`src/rtl/serial_mag_cmp_pkg.sv`:
```
`default_nettype none
// ============================================================================
//  Module  : serial_mag_cmp_pkg
//  Purpose : Shared definitions for the bit-serial magnitude comparator:
//            FSM state encoding, one-hot result encoding and a helper that
//            packs the compare-cell outputs into that encoding.
//  Ports   : none (package)
//  Rev     : 1.0  initial release
// ============================================================================
package serial_mag_cmp_pkg;

  typedef enum logic [1:0] {
    IDLE  = 2'd0,
    SHIFT = 2'd1,
    HOLD  = 2'd2
  } state_t;

  // Result vector layout is {gt, lt, eq}; all-zero means "no result".
  localparam logic [2:0] c_RES_NONE = 3'b000;
  localparam logic [2:0] c_RES_EQ   = 3'b001;
  localparam logic [2:0] c_RES_LT   = 3'b010;
  localparam logic [2:0] c_RES_GT   = 3'b100;

  function automatic logic [2:0] res_from_cell(input logic eq,
                                               input logic lt,
                                               input logic gt);
    return {gt, lt, eq};
  endfunction

endpackage
`default_nettype wire

```
`src/rtl/serial_mag_cmp_bit_cell.sv`:
```
`default_nettype none
// ============================================================================
//  Module  : cmp_bit_cell
//  Purpose : 1-bit magnitude compare cell; exactly one output is high.
//  Ports   : i_a  - bit of operand A
//            i_b  - bit of operand B
//            o_eq - i_a == i_b
//            o_lt - i_a <  i_b
//            o_gt - i_a >  i_b
//  Rev     : 1.0  initial release
// ============================================================================
module cmp_bit_cell (
  input  logic i_a,
  input  logic i_b,
  output logic o_eq,
  output logic o_lt,
  output logic o_gt
);

  assign o_eq = ~(i_a ^ i_b);
  assign o_lt = ~i_a &  i_b;
  assign o_gt =  i_a & ~i_b;

endmodule
`default_nettype wire

```
`src/rtl/serial_mag_cmp.sv`:
```
`default_nettype none
// ============================================================================
//  Module  : serial_mag_cmp
//  Purpose : Bit-serial unsigned magnitude comparator, MSB first, one bit
//            per cycle through a single 1-bit compare cell. Valid/ready
//            handshake on both sides; result held until consumed.
//  Ports   : clk       - clock, rising edge
//            rst_n     - asynchronous active-low reset
//            in_valid  - operand pair offered
//            in_ready  - block idle, can accept operands
//            A, B      - unsigned operands, WIDTH bits
//            out_valid - result available (HOLD state)
//            out_ready - consumer takes result
//            Eq/Lt/Gt  - registered one-hot result, zero outside HOLD
//  Config  : SERIAL_MAG_CMP_EARLY_EXIT_EN - when defined, SHIFT ends the
//            cycle after the first differing bit instead of always running
//            WIDTH cycles.
//  Rev     : 1.0  initial release
// ============================================================================
module serial_mag_cmp
  import serial_mag_cmp_pkg::*;
#(
  parameter int WIDTH = 8
) (
  input  logic             clk,
  input  logic             rst_n,
  input  logic             in_valid,
  output logic             in_ready,
  input  logic [WIDTH-1:0] A,
  input  logic [WIDTH-1:0] B,
  output logic             out_valid,
  input  logic             out_ready,
  output logic             Eq,
  output logic             Lt,
  output logic             Gt
);

  localparam int c_CW = $clog2(WIDTH);

`ifdef SERIAL_MAG_CMP_EARLY_EXIT_EN
  localparam bit c_EARLY_EXIT = 1'b1;
`else
  localparam bit c_EARLY_EXIT = 1'b0;
`endif

  state_t            r_state;
  state_t            w_state_nxt;
  logic [WIDTH-1:0]  r_a;
  logic [WIDTH-1:0]  r_b;
  logic [c_CW-1:0]   r_cnt;
  logic [2:0]        r_res;   // first difference seen so far, NONE if none
  logic [2:0]        r_out;   // result presented on Eq/Lt/Gt

  logic              w_eq;
  logic              w_lt;
  logic              w_gt;
  logic              w_decided;
  logic              w_done;
  logic [2:0]        w_final;

  // Operands shift left, so the bit under test is always the top bit.
  cmp_bit_cell u_cell (
    .i_a  (r_a[WIDTH-1]),
    .i_b  (r_b[WIDTH-1]),
    .o_eq (w_eq),
    .o_lt (w_lt),
    .o_gt (w_gt)
  );

  assign w_decided = (r_res != c_RES_NONE);

  // An earlier difference dominates; otherwise the current bit decides,
  // and a still-equal final bit yields EQ.
  assign w_final = w_decided ? r_res : res_from_cell(w_eq, w_lt, w_gt);

  // Early exit fires on the first difference only; a decided result
  // never reaches SHIFT again in that build.
  assign w_done = (r_cnt == '0) || (c_EARLY_EXIT && !w_decided && !w_eq);

  // --------------------------------------------------------------------------
  // FSM
  // --------------------------------------------------------------------------
  always_ff @(posedge clk or negedge rst_n) begin
    if (!rst_n) begin
      r_state <= IDLE;
    end else begin
      r_state <= w_state_nxt;
    end
  end

  always_comb begin
    w_state_nxt = r_state;
    case (r_state)
      IDLE:    if (in_valid)  w_state_nxt = SHIFT;
      SHIFT:   if (w_done)    w_state_nxt = HOLD;
      HOLD:    if (out_ready) w_state_nxt = IDLE;
      default:                w_state_nxt = IDLE;
    endcase
  end

  // --------------------------------------------------------------------------
  // Datapath
  // --------------------------------------------------------------------------
  always_ff @(posedge clk or negedge rst_n) begin
    if (!rst_n) begin
      r_a   <= '0;
      r_b   <= '0;
      r_cnt <= '0;
      r_res <= c_RES_NONE;
      r_out <= c_RES_NONE;
    end else begin
      case (r_state)
        IDLE: begin
          if (in_valid) begin
            r_a   <= A;
            r_b   <= B;
            r_cnt <= c_CW'(WIDTH - 1);
            r_res <= c_RES_NONE;
          end
        end
        SHIFT: begin
          r_a   <= r_a << 1;
          r_b   <= r_b << 1;
          r_cnt <= r_cnt - 1'b1;
          if (!w_decided && !w_eq) begin
            r_res <= res_from_cell(w_eq, w_lt, w_gt);
          end
          if (w_done) begin
            r_out <= w_final;
          end
        end
        HOLD: begin
          if (out_ready) begin
            r_out <= c_RES_NONE;
          end
        end
        default: begin
          r_out <= c_RES_NONE;
        end
      endcase
    end
  end

  assign in_ready     = (r_state == IDLE);
  assign out_valid    = (r_state == HOLD);
  assign {Gt, Lt, Eq} = r_out;

endmodule
`default_nettype wire

```
`config.mk`:
```
export PLATFORM = ihp-sg13g2
export DESIGN_NAME = serial_mag_cmp
export DESIGN_NICKNAME = d
export VERILOG_FILES = /design/src/rtl/serial_mag_cmp_pkg.sv /design/src/rtl/serial_mag_cmp_bit_cell.sv /design/src/rtl/serial_mag_cmp.sv
export SDC_FILE = /design/constraint.sdc
export NUM_CORES = 1
export LEC_CHECK = 0
export ABC_AREA = 1
export BUFFER_PORTS_ARGS = -buffer_cell sg13g2_buf_2
export CORE_MARGIN = 25
export CORE_UTILIZATION = 45
export CTS_CLUSTER_SIZE = 5
export DETAILED_ROUTE_END_ITERATION = 8
export PLACE_DENSITY = 0.68
export SETUP_SLACK_MARGIN = 0.3
export SKIP_LAST_GASP = 1
export SLEW_MARGIN = 15
export SYNTH_ARGS = -nofsm -noshare
export SYNTH_HDL_FRONTEND = slang
export SYNTH_SLANG_ARGS = --single-unit
```
`constraint.sdc`:
```
create_clock -name clk -period 0.95 [get_ports clk]
set_input_delay 0.19 -clock clk [delete_from_list [all_inputs] [get_ports clk]]
set_output_delay 0.19 -clock clk [all_outputs]
set_load 0.02 [all_outputs]
```
; After elaboration in Yosys (flattened, before gate mapping)
; Index checks and enable logic that the tools add are counted.
[totals]
in_bits = 20
regBits = 27
output_inout_bits = 5
[classes]
mux = 17
n_bitwise = 7
addsub = 1
n_reduce_logical = 10
n_eq_ne = 6
[ops]
columns = operator, n
row1 = $pmux 8 s2, 2
row2 = $mux 3, 6
row3 = $mux 8, 2
row4 = $pmux 3 s2, 2
row5 = $pmux 3 s3, 1
row6 = $reduce_and 3->1, 3
row7 = $mux 2, 3
row8 = $ne 2x2->1 const B, 3
row9 = $pmux 2 s3, 1
row10 = $not 1->1, 4
row11 = $logic_not 3->1, 1
row12 = $reduce_bool 3->1, 1
row13 = $sub 3x1->3 const B, 1
row14 = $and 1x1->1, 2
row15 = $eq 2x1->1 const B, 1
row16 = $eq 2x2->1 const B, 1
row17 = $logic_not 2->1, 1
row18 = $ne 2x1->1 const B, 1
row19 = $reduce_and 2->1, 1
row20 = $reduce_bool 2->1, 1
row21 = $logic_and 1x1->1, 1
row22 = $logic_not 1->1, 1
row23 = $xor 1x1->1, 1

; Logic depth before layout (Yosys ltp)
; Gate-level depths: netlist (run 1).
[logic_depth]
word_depth = 5
ltp_mapped = 8
depth_no_buf = 7

; Cells and area by module
; A second synthesis (run 1) with hierarchy kept.
[unflattened]
hier_cells = 159
area_unflattened_um2 = 2393.2
[modules_own_cells]
columns = mod, area_per_inst_um2, cells_each, seq_area_each_um2, n_inst
row1 = serial_mag_cmp, 2360.5, 156, 1322.7, 1
row2 = cmp_bit_cell, 32.7, 3, 0.0, 1

; Worst setup path before layout (run 1)
; Ideal clock, no wire load.
[synth_timing]
kind = register to register
start = register r_state[0]
end = register r_out[0]
path_buffers = 1
required_ns = 0.830
setup_slack_ns = 0.114
t_arrival_ns = 0.716
path_stages_with_launch = 8
setup_ns = 0.120
cell_sequence = dfrbpq_1 nand2_2 inv_2 buf_8 nand3_1 nor2b_1 nor2_1 nor2_1
[synth_via]
elab_chain_len = 3
elab_cells_between_ends = 8
classes_between = eq/ne (4) / mux (1) / bitwise (1) / reduce/logical (2)
[synth_rtl]
columns = item, line_no
row1 = "start, declared", serial_mag_cmp.sv:46  ; state_t r_state;
row2 = "start signal, assigned", serial_mag_cmp.sv:87  ; r_state <= w_state_nxt;
row3 = $eq 2x1->1 (tied with other cells), serial_mag_cmp.sv:112  ; case (r_state)
row4 = $ne 2x2->1 (no line) (tied with other cells), n/a
row5 = $reduce_and 3->1 (no line), n/a
row6 = "end signal, assigned", serial_mag_cmp.sv:110  ; r_out <= c_RES_NONE;
row7 = "end signal, assigned", serial_mag_cmp.sv:129  ; r_out <= w_final;
row8 = "end signal, assigned", serial_mag_cmp.sv:134  ; r_out <= c_RES_NONE;
row9 = "end, declared", serial_mag_cmp.sv:52  ; logic [2:0] r_out;
; Several ways; a longest one is shown, not always the timed one.
; A chain may end at the register's enable or synchronous reset.

; Worst setup path in the final report (run 1)
[layout_timing]
start = register r_state[0]
end = register r_cnt[1]
[layout_via]
elab_chain_len = 3
elab_cells_between_ends = 6
classes_between = eq/ne (2) / mux (1) / reduce/logical (3)
[layout_rtl]
columns = item, line_no
row1 = $eq 2x1->1 or $logic_not 2->1 (tied branches), serial_mag_cmp.sv:112
row2 = $reduce_bool 2->1 (no line) or $ne 2x2->1 (tied branches), n/a
row3 = $reduce_and 2->1 (no line), n/a
row4 = "end signal, assigned", serial_mag_cmp.sv:117  ; r_cnt <= c_CW'(WIDTH - 1);
row5 = "end signal, assigned", serial_mag_cmp.sv:124  ; r_cnt <= r_cnt - 1'b1;
row6 = "end, declared", serial_mag_cmp.sv:50  ; logic [c_CW-1:0] r_cnt;
; Several ways; a longest one is shown, not always the timed one.

==> summary.md, run 1 <==
| Metric | Value |
|---|---|
| Outcome | finished clean |
| Final worst slack | 0.0428 ns |
| Ports | 25 |
| Final core area utilization | 65.5% |
| Multi-input logic area | 885 um^2 |
| Largest net degree at the start of global routing | 9 |
| Die footprint | 0.0149 mm^2 |
| Logic gate share of total power | 39.7% |
| Routed length on Metal4 | 28 um |
| Max_cap viols | 0 |
| Pwr Density | 1490 mW/mm^2 |
| RSZ-0062 raised after global routing | yes |
| Port bufs | 24 |
| Leak Pwr | 0.128 uW |
| Sw frac | 28.7% |
| Starting Density | 48.2% |
| Tmin final | 0.907 ns |
| Vias in the first global route | 1188 |
| Tap cells | 0 |
| Mapped Nets | 174 |
| Worst setup SP type | register |
| CTS H-tree lvls | 2 |
| Worst skew pair latency | 0.20 ns |
| Setup violations, final | 0 |
| Die span in y | 122 um |
| Placed Area | 0.00262 mm^2 |
| HPWL after DPL | 3270 um |
| NetSw | 1360 uW |
| Num CTS Buffers | 5 |
| Layout fillers | 248 |
| Share of layout cells above drive strength 1 | 32.9% |
| Storage element area | 0.00133 mm^2 |
| Mean Syn Cell Area | 15.2 um^2 |
| Row cnt | 18 |
| Pre-CTS setup slack | -0.00809 ns |
| CP arrival | 0.98 ns |
| Hold Buf Count CTS | 0 |
| Crit Path Class | register to register |
| Synth Warn # | 1 |
| VDD IR max | 8530 uV |
| Final net count | 238 |
| Final wirelength | 4550 um |
| Via count | 1185 |
| CORE AREA | 0.00487 mm^2 |
| CP Data Required Time | 1.03 ns |
| Global-route wire length before repair | 6980 um |
| Initial drt markers | 72 |
| Period utilization | 95.5% |
| Pins over their fanout limit | 0 |
| Yosys reg bits | 27 |
| First drt pass iteration count | 4 |
| Final count of pins violating max slew | 0 |
| Worst Setup End Kind | register |
| Commonest non-fill, non-tap cells in the layout | 29 x nand2_1, 28 x buf_2, 25 x buf_1, 22 x inv_1, 22 x dfrbpq_1 |
| Post-synthesis cell type count | 18 |
| Global route overflow | 0 |
| Worst-Margin Slew | 0.169 ns |
| WL Metal2 | 2540 um |
| Die W | 122 um |
| Routability Congestion | 0.486 |
| Post-route cell area | 0.00319 mm^2 |
| Root Driver | buf_4 |
| Final hold vios | 0 |
| Final Skew | 0.00685 ns |
| Clk pwr share | 9.8% |
| Deepest clock path buffer count | 2 |
| Gr usage total | 4.32% |
| DRC viols | 0 |
| ANT nets after route | 0 |
| Post-Route Hold Slack | 0.158 ns |
| P_int | 3390 uW |
| Metal3 wire len | 1980 um |
| Crit Path Max Fanout | 7 |
| Syn Inst Count | 154 |
| Synth-to-Final Area Change | 35.9% |
| Initial antenna violation count | 0 |
| Most common cell after layout, fill and taps aside | nand2_1 |
| Sequential share of power | 50.5% |
| CTS tree | done |
| Worst hold path type | input pin to register |
| Vias per cell | 5.41 |
| Fmax | 1.10 GHz |
| N_diodes | 0 |
| Sequential area share after synthesis | 56.3% |
| Clock Pin Slew Worst Setup and Hold Paths | 0.05 ns |
| Post-Syn Area | 0.00235 mm^2 |
| Routed WL per cell | 20.8 um |
| Slew headroom | 93.3% |
| Num Clock Sinks | 27 |
==> synthesized netlist by cell type <==
master	instances	area, um^2
nand2_1	35	254
nand3_1	2	18.1
nor3_1	1	9.07
inv_4	1	10.9
buf_1	5	36.3
a21oi_1	19	172
nand4_1	2	21.8
inv_2	1	7.26
inv_1	23	125
buf_2	1	9.07
dfrbpq_1	27	1320
nand2_2	1	10.9
buf_8	1	23.6
a22oi_1	14	152
nor2_1	9	65.3
nand2b_1	1	9.07
nor2b_1	2	18.1
o21ai_1	9	81.6
==> timing repair <==
action | 4_1_cts | 5_1_grt
gates resized for setup | 24 | 23
endpoints found under the setup margin | 31 | 32
setup buffers | 15 | 10
pin swaps | 4 | 13
==> power groups by stage <==
stage          Combinational, uW  Clock (uW)  Sequential [uW]
2_1_floorplan                960           0             2390
4_1_cts                     1610         479             2400
6_report                    1890         466             2400
3_5_place_dp                1250           0             2410
3_3_place_gp                1200           0             2390
5_1_grt                     2090         523             2450
==> layer usage <==
metal   GRT usage, %  vias to the layer above  share of wire, %
Metal1             -                      650                 -
Metal2          10.5                      525                56
Metal3          7.14                       10                43
Metal4             0                        0              0.62
Metal5             0                        -                 0
==> worst max-delay path: stages, from the launching register on <==
cell      delay [ns]
dfrbpq_2        0.20
o21ai_1         0.17
buf_4           0.17
buf_8           0.09
inv_8           0.02
o21ai_1         0.05
a21oi_1         0.09
==> worst paths after layout <==
check,startpoint,to,slack [ns],depth (start not counted)
min in group asynchronous,rst_n,r_a[6],0.23,1
worst min register to register,r_res[0],r_res[0],0.29,2
max in group asynchronous,rst_n,r_res[1],0.48,2
worst max-delay path,r_state[0],r_cnt[1],0.04,6
worst min-delay path,A[0],r_a[0],0.16,3
worst max register to register,r_state[0],r_cnt[1],0.04,6
==> through the flow <==
stage | total power [uW] | instances | setup TNS, ns
floorplan | 3350 | 154 | 0
global placement | 3590 | 186 | 0
detailed placement | 3660 | 186 | -0.00860
CTS | 4490 | 209 | 0
global route | 5060 | 219 | -0.0280
finish | 4760 | 219 | 0
==> flip-flops by register name, indices dropped and copies added (netlist names) <==
| name | flops |
|---|---|
| r_b | 8 |
| r_a | 8 |
| r_state | 2 |
| r_out | 3 |
| r_res | 3 |
| r_cnt | 3 |
==> area by class of cell <==
type / instances / area share, %
Multi-Input combinational cell: 95 / 27.8
Timing Repair Buffer: 64 / 22.5
Clock inverter: 1 / 0.171
Inverter: 25 / 5.06
Clock buffer: 7 / 2.73
Sequential cell: 27 / 41.8
==> kinds of logic after synthesis <==
family	Yosys count	synth area share, %
AND/OR/NAND/NOR	53	17.3
AO/OA/AOI/OAI	42	17.3
buffers and inverters	32	9.04
flip-flops	27	56.3
Note: power is estimated with default switching activity, not from simulation.
==> run 2: changes to the inputs <==
==> constraint.sdc (replaced) <==
create_clock -name clk -period 0.9 [get_ports clk]
set_input_delay 0.18 -clock clk [delete_from_list [all_inputs] [get_ports clk]]
set_output_delay 0.18 -clock clk [all_outputs]
set_load 0.02 [all_outputs]
==> summary.md, run 2 (synthesis gave the netlist of run 1 again) <==
| Metric | Value |
|---|---|
| Top Registers | r_a (8), r_b (8) |
| Max_cap viols | 0 (unchanged) |
| Via count | 1170 (-1.3%) |
| HPWL after DPL | 3380 um (+3.4%) |
| Tap cells | 0 (unchanged) |
| Global-route wire length before repair | 7150 um (+2.4%) |
| Slew headroom | 90.9% (-2.3 points) |
| Worst skew pair latency | 0.20 ns (about the same) |
| Ports | 25 (unchanged) |
| Period utilization | 95.1% (-0.42 points) |
| Initial antenna violation count | 0 (unchanged) |
| Layout fillers | 269 (+8.5%) |
| Clock Pin Slew Worst Setup and Hold Paths | 0.05 ns (about the same) |
| Die footprint | 0.0149 mm^2 (unchanged) |
| Worst setup SP type | register |
| Worst path cell trace | o21ai_1 > buf_8 > buf_2 > a21oi_1 > a22oi_1 |
| CORE AREA | 0.00487 mm^2 (unchanged) |
| Leak Pwr | 0.129 uW (+0.51%) |
| Starting Density | 48.2% (unchanged) |
| CTS H-tree lvls | 2 (unchanged) |
| Routed WL per cell | 20.9 um (+0.48%) |
| CP Data Required Time | 0.97 ns (-0.06 ns) |
| Tmin final | 0.856 ns (-0.0515 ns) |
| ANT nets after route | 0 (unchanged) |
| Routability Congestion | 0.483 (-0.72%) |
| Worst Setup End Kind | register |
| VDD IR max | 10800 uV (+27%) |
| Metal3 wire len | 1920 um (-3.0%) |
| Crit Path Class | register to register |
| Final Skew | 0.00353 ns (-0.00332 ns) |
| R2r setup slk | 0.04 ns (about the same) |
| Port bufs | 24 (unchanged) |
| Share of layout cells above drive strength 1 | 31.6% (-1.3 points) |
| Num Clock Sinks | 27 (unchanged) |
| Post-Route Hold Slack | 0.157 ns (-0.00106 ns) |
| Final net count | 231 (-2.9%) |
| Num CTS Buffers | 5 (unchanged) |
| Deepest clock path buffer count | 2 (unchanged) |
| Crit Path Max Fanout | 8 (+1) |
| Global route overflow | 0 (unchanged) |
| Synth-to-Final Area Change | 31.3% |
| Largest net degree at the start of global routing | 9 (unchanged) |
| RSZ-0062 raised after global routing | yes |
| Final core area utilization | 63.3% (-2.2 points) |
| Slowest CP cell | dfrbpq_2 |
| Commonest non-fill, non-tap cells in the layout | 30 x buf_2, 28 x nand2_1, 23 x inv_1, 22 x dfrbpq_1, 20 x buf_1 |
| Multi-input logic area | 873 um^2 (-1.4%) |
| DRC viols | 0 (unchanged) |
| CTS tree | done |
| Worst-Margin Slew | 0.227 ns (+0.0583 ns) |
| Hold Buf Count CTS | 0 (unchanged) |
| Routed length on Metal4 | 115 um (+310%) |
| Fmax | 1.17 GHz (+6.0%) |
| Vias in the first global route | 1203 (+1.3%) |
| Final hold vios | 0 (unchanged) |
| First drt pass iteration count | 4 (unchanged) |
| Setup violations, final | 0 (unchanged) |
| Pins over their fanout limit | 0 (unchanged) |
| Pwr Density | 1590 mW/mm^2 (+6.9%) |
| CP arrival | 0.93 ns (-0.05 ns) |
| WL Metal2 | 2390 um (-5.9%) |
| N_diodes | 0 (unchanged) |
| Worst hold path type | input pin to register |
| Die W | 122 um (unchanged) |
| Die span in y | 122 um (unchanged) |
| Vias per cell | 5.52 (+2.0%) |
| Root Driver | buf_4 |
| Bufs and invs on worst path | 2 (-1) |
| Most common cell after layout, fill and taps aside | buf_2 |
| Worst path max stage delay | 0.21 ns (about the same) |
| Max Used Layer | Metal4 |
| Final wirelength | 4420 um (-2.7%) |
| Outcome | finished clean |
| Storage element area | 0.00133 mm^2 (unchanged) |
| Gr usage total | 4.47% (+0.15 points) |
| Initial drt markers | 75 (+4.2%) |
| Family with the most delay on the worst path | compound AO/OA/AOI/OAI gates |
| Final count of pins violating max slew | 0 (unchanged) |
| Row cnt | 18 (unchanged) |
run 2: changes by cell type in the layout (fill, tap and decap cells not counted), sizes merged:
cell | before | now
buf | 71 | 64
run 2: where the power goes:
part	internal (uW)	switching, uW
Combinational	911	970
Clock	234	254
Sequential	2350	193
run 2: area by class of cell:
cell class	count	area share [%]
sequential	27	43.2
multi-input combinational	95	28.3
inverter	25	4.83
clock inverter	1	0.177
clock buffer	7	2.83
timing repair buffer	57	20.7
run 2: path summary, 6_finish.rpt:
check                                start       end  cells past startpoint
worst min-delay path                  A[0]    r_a[0]                      3
max in group asynchronous            rst_n    r_b[1]                      2
worst max register to register  r_state[0]    r_b[7]                      5
min in group asynchronous            rst_n    r_b[5]                      1
worst min register to register    r_res[0]  r_res[0]                      2
worst max-delay path            r_state[0]    r_b[7]                      5
run 2: metal layers:
metal | vias up | track usage [%]
Metal5 | - | 0
Metal4 | 0 | 0
Metal3 | 17 | 6.94
Metal2 | 516 | 11.5
Metal1 | 637 | -
run 2: tightest hold or removal path, delay by kind of cell:
kind	cells	cell delay (ns)
buf+inv	2	0.09
compound gates	1	0.06
run 2: repair_timing:
action / CTS / global route
endpoints found under the hold margin: 0 / 0
resized for setup: 18 / 12
cloned: 0 / 0
setup endpoints to repair: 32 / 32
pin swaps: 3 / 3
setup buffers: 11 / 6
run 2: per-stage QoR:
step / area [um^2] / power (uW) / worst slack (ns) / TNS [ns] / cells
after global routing: 3080 / 5240 / 0.00161 / 0 / 212
after floorplan: 2390 / 3540 / 0.0848 / 0 / 154
after global placement: 2690 / 3910 / 0.0428 / 0 / 187
after CTS: 2960 / 4750 / 0.0464 / 0 / 206
after detailed placement: 2690 / 3980 / -0.0114 / -0.0114 / 187
final: 3080 / 4910 / 0.0443 / 0 / 212
==> run 3: changes to the inputs <==
--- a/config.mk
+++ b/config.mk
@@ -5,7 +5,6 @@
 export SDC_FILE = /design/constraint.sdc
 export NUM_CORES = 1
 export LEC_CHECK = 0
-export ABC_AREA = 1
 export BUFFER_PORTS_ARGS = -buffer_cell sg13g2_buf_2
 export CORE_MARGIN = 25
 export CORE_UTILIZATION = 45
==> constraint.sdc (replaced) <==
create_clock -name clk -period 0.8 [get_ports clk]
set_input_delay 0.16 -clock clk [delete_from_list [all_inputs] [get_ports clk]]
set_output_delay 0.16 -clock clk [all_outputs]
set_load 0.02 [all_outputs]
==> summary.md, run 3 <==
| Metric | Value |
|---|---|
| Outcome | finished with violations |
| Failing checks | setup timing |
| Layout fillers | 245 (-8.9%) |
| Synth-to-Final Area Change | 32.6% |
| Row cnt | 18 (unchanged) |
| VDD IR max | 11400 uV (+5.5%) |
| Initial antenna violation count | 0 (unchanged) |
| Synth Warn # | 1 (unchanged) |
| Num Clock Sinks | 27 (unchanged) |
| NetSw | 1520 uW (+7.5%) |
| Post-Route Hold Slack | 0.162 ns (+0.00567 ns) |
| Fmax | 1.14 GHz (-2.4%) |
| Worst setup SP type | register |
| Final worst slack | -0.0770 ns (-0.121 ns) |
| Post-synthesis cell type count | 19 (+1) |
| Top Registers | r_a (8), r_b (8) |
| Synth top area cells | dfrbpq_1 55%, o21ai_1 10%, nand2_1 6.6%, a21oi_1 5.6%, and2_1 5.3% |
| Syn Inst Count | 147 (-4.5%) |
| Deepest clock path buffer count | 2 (unchanged) |
| Port bufs | 24 (unchanged) |
| Global route overflow | 0 (unchanged) |
| Mean Syn Cell Area | 16.4 um^2 (+7.7%) |
| Final hold vios | 0 (unchanged) |
| Ports | 25 (unchanged) |
| Final count of pins violating max slew | 0 (unchanged) |
| Most common cell after layout, fill and taps aside | buf_2 |
| Final net count | 232 (+0.43%) |
| Setup violations, final | 21 (+21) |
| DRC viols | 0 (unchanged) |
| Starting Density | 48.9% (+0.69 points) |
| CTS H-tree lvls | 2 (unchanged) |
| HPWL after DPL | 3440 um (+1.8%) |
| Pins over their fanout limit | 0 (unchanged) |
| Logic gate share of total power | 38.5% (+0.2 points) |
| Period utilization | 110% (+15 points) |
| Vias in the first global route | 1209 (+0.50%) |
| Routed WL per cell | 21.2 um (+1.8%) |
| Post-synth top cells | 27 x dfrbpq_1, 27 x o21ai_1, 22 x nand2_1, 15 x a21oi_1, 14 x and2_1 |
| Routability Congestion | 0.483 (+0.10%) |
| Final wirelength | 4520 um (+2.3%) |
| Final core area utilization | 64.9% (+1.6 points) |
| Multi-input logic area | 0.00104 mm^2 (+20%) |
| Die footprint | 0.0152 mm^2 (+1.6%) |
| Commonest non-fill, non-tap cells in the layout | 32 x buf_2, 27 x o21ai_1, 24 x buf_1, 21 x nand2_1, 20 x dfrbpq_1 |
| First drt pass iteration count | 4 (unchanged) |
| RSZ-0062 raised after global routing | yes |
| Final Total Pwr | 5510 uW (+12%) |
| Num CTS Buffers | 5 (unchanged) |
| Clock Pin Slew Worst Setup and Hold Paths | 0.05 ns (about the same) |
| Final Skew | 0.00188 ns (-0.00165 ns) |
| Sequential share of power | 51.6% (-0.2 points) |
| Crit Path Class | register to register |
| Global-route wire length before repair | 7390 um (+3.4%) |
| Share of the synthesized area in the top cell type | 54.8% (-1.5 points) |
| Tmin final | 0.877 ns (+0.0213 ns) |
| Worst-Margin Slew | 0.169 ns (-0.0582 ns) |
| Die W | 123 um (+0.82%) |
| Vias per cell | 5.51 (-0.13%) |
| P_int | 3990 uW (+14%) |
| CP arrival | 0.94 ns (about the same) |
| Pwr Density | 1720 mW/mm^2 (+8.0%) |
| Ys flop type | dfrbpq_1 |
| Clk pwr share | 9.9% (about the same) |
| Via count | 1174 (+0.34%) |
| CORE AREA | 0.00493 mm^2 (+1.3%) |
| Root Driver | buf_4 |
| Yosys reg bits | 27 (unchanged) |
| Worst hold path type | input pin to register |
| Cell taking the most area after synthesis | dfrbpq_1 |
| Tap cells | 0 (unchanged) |
| Storage element area | 0.00134 mm^2 (+0.27%) |
| Share of layout cells above drive strength 1 | 35.7% (+4.1 points) |
| ANT nets after route | 0 (unchanged) |
| Max_cap viols | 0 (unchanged) |
| Largest net degree at the start of global routing | 9 (unchanged) |
| Gr usage total | 4.25% (-0.22 points) |
| Initial drt markers | 60 (-20%) |
| N_diodes | 0 (unchanged) |
| Worst skew pair latency | 0.19 ns (about the same) |
| CTS tree | done |
| Die span in y | 123 um (+0.82%) |
| Crit Path Max Fanout | 6 (-2) |
| Worst Setup End Kind | register |
| CP Data Required Time | 0.86 ns (-0.11 ns) |
| Mapped Nets | 167 (-4.0%) |
| Sw frac | 27.6% (-1.2 points) |
| Post-Syn Area | 0.00241 mm^2 (+2.8%) |
| Leak Pwr | 0.133 uW (+2.7%) |
| Setup TNS | -0.724 ns (-0.724 ns) |
| Sequential area share after synthesis | 54.8% (-1.5 points) |
| Slew headroom | 93.2% (+2.3 points) |
## run 3: cell types whose count changed in the layout (fill, tap and decap cells not counted), sizes merged, moves of 3 or more
cell	before	now
and2	0	14
nand2b	1	4
inv	26	7
buf	64	73
nand2	36	23
o21ai	9	27
nor3	1	5
a22oi	14	3
a21o	0	3
a21oi	19	15
## run 3: power by group through the flow
| stage | Sequential (uW) | Clock, uW | Combinational, uW |
|---|---|---|---|
| 2_1_floorplan | 2810 | 0 | 1260 |
| 3_3_place_gp | 2810 | 0 | 1680 |
| 3_5_place_dp | 2830 | 0 | 1740 |
| 4_1_cts | 2840 | 558 | 1970 |
| 5_1_grt | 2890 | 615 | 2340 |
| 6_report | 2840 | 545 | 2120 |
## run 3: final timing paths
kind | to | slack [ns] | cells after the start | from
worst max-delay path | r_b[5] | -0.08 | 5 | r_state[0]
max in group asynchronous | r_res[2] | 0.39 | 2 | rst_n
min in group asynchronous | r_a[3] | 0.18 | 1 | rst_n
worst min register to register | r_a[4] | 0.29 | 2 | r_a[4]
worst max register to register | r_b[5] | -0.08 | 5 | r_state[0]
worst min-delay path | r_a[1] | 0.16 | 3 | A[1]
## run 3: critical path: stages, from the launching register on
cell      delay, ns
dfrbpq_2       0.21
o21ai_1        0.14
buf_4          0.16
buf_2          0.11
nand2_1        0.07
o21ai_1        0.05
## run 3: per-layer routing
metal	wire, um	vias up	global-route usage, %
Metal1	-	650	-
Metal2	2660	514	11.1
Metal3	1800	10	6.42
Metal4	62	0	0
Metal5	0	-	0
## run 3: what timing repair did
| item | CTS | global route |
|---|---|---|
| pin swaps | 6 | 8 |
| hold buffers | 0 | 0 |
| setup buffers | 10 | 6 |
| hold endpoints to repair | 0 | 0 |
| resized for setup | 16 | 12 |
| endpoints found under the setup margin | 32 | 32 |
## run 3: area by class of cell
class	instances	share of cell area, %
Clock buffer	7	2.72
Clock inverter	1	0.170
Inverter	6	1.02
Multi-Input combinational cell	106	32.6
Sequential cell	27	41.7
Timing Repair Buffer	66	21.8
## run 3: kinds of logic after synthesis
logic type | count (synthesis) | share of synthesized area, %
simple gates | 58 | 20.3
compound gates | 48 | 18.7
flops | 27 | 54.8
buf+inv | 14 | 6.17
## run 3: stage by stage
step | instances | setup WS (ns) | cell area [um^2]
after detailed placement | 189 | -0.0430 | 2830
after global routing | 213 | -0.143 | 3200
after CTS | 207 | -0.0539 | 3100
after floorplan | 147 | 0.0367 | 2490
final | 213 | -0.0770 | 3200
after global placement | 189 | -0.0163 | 2830
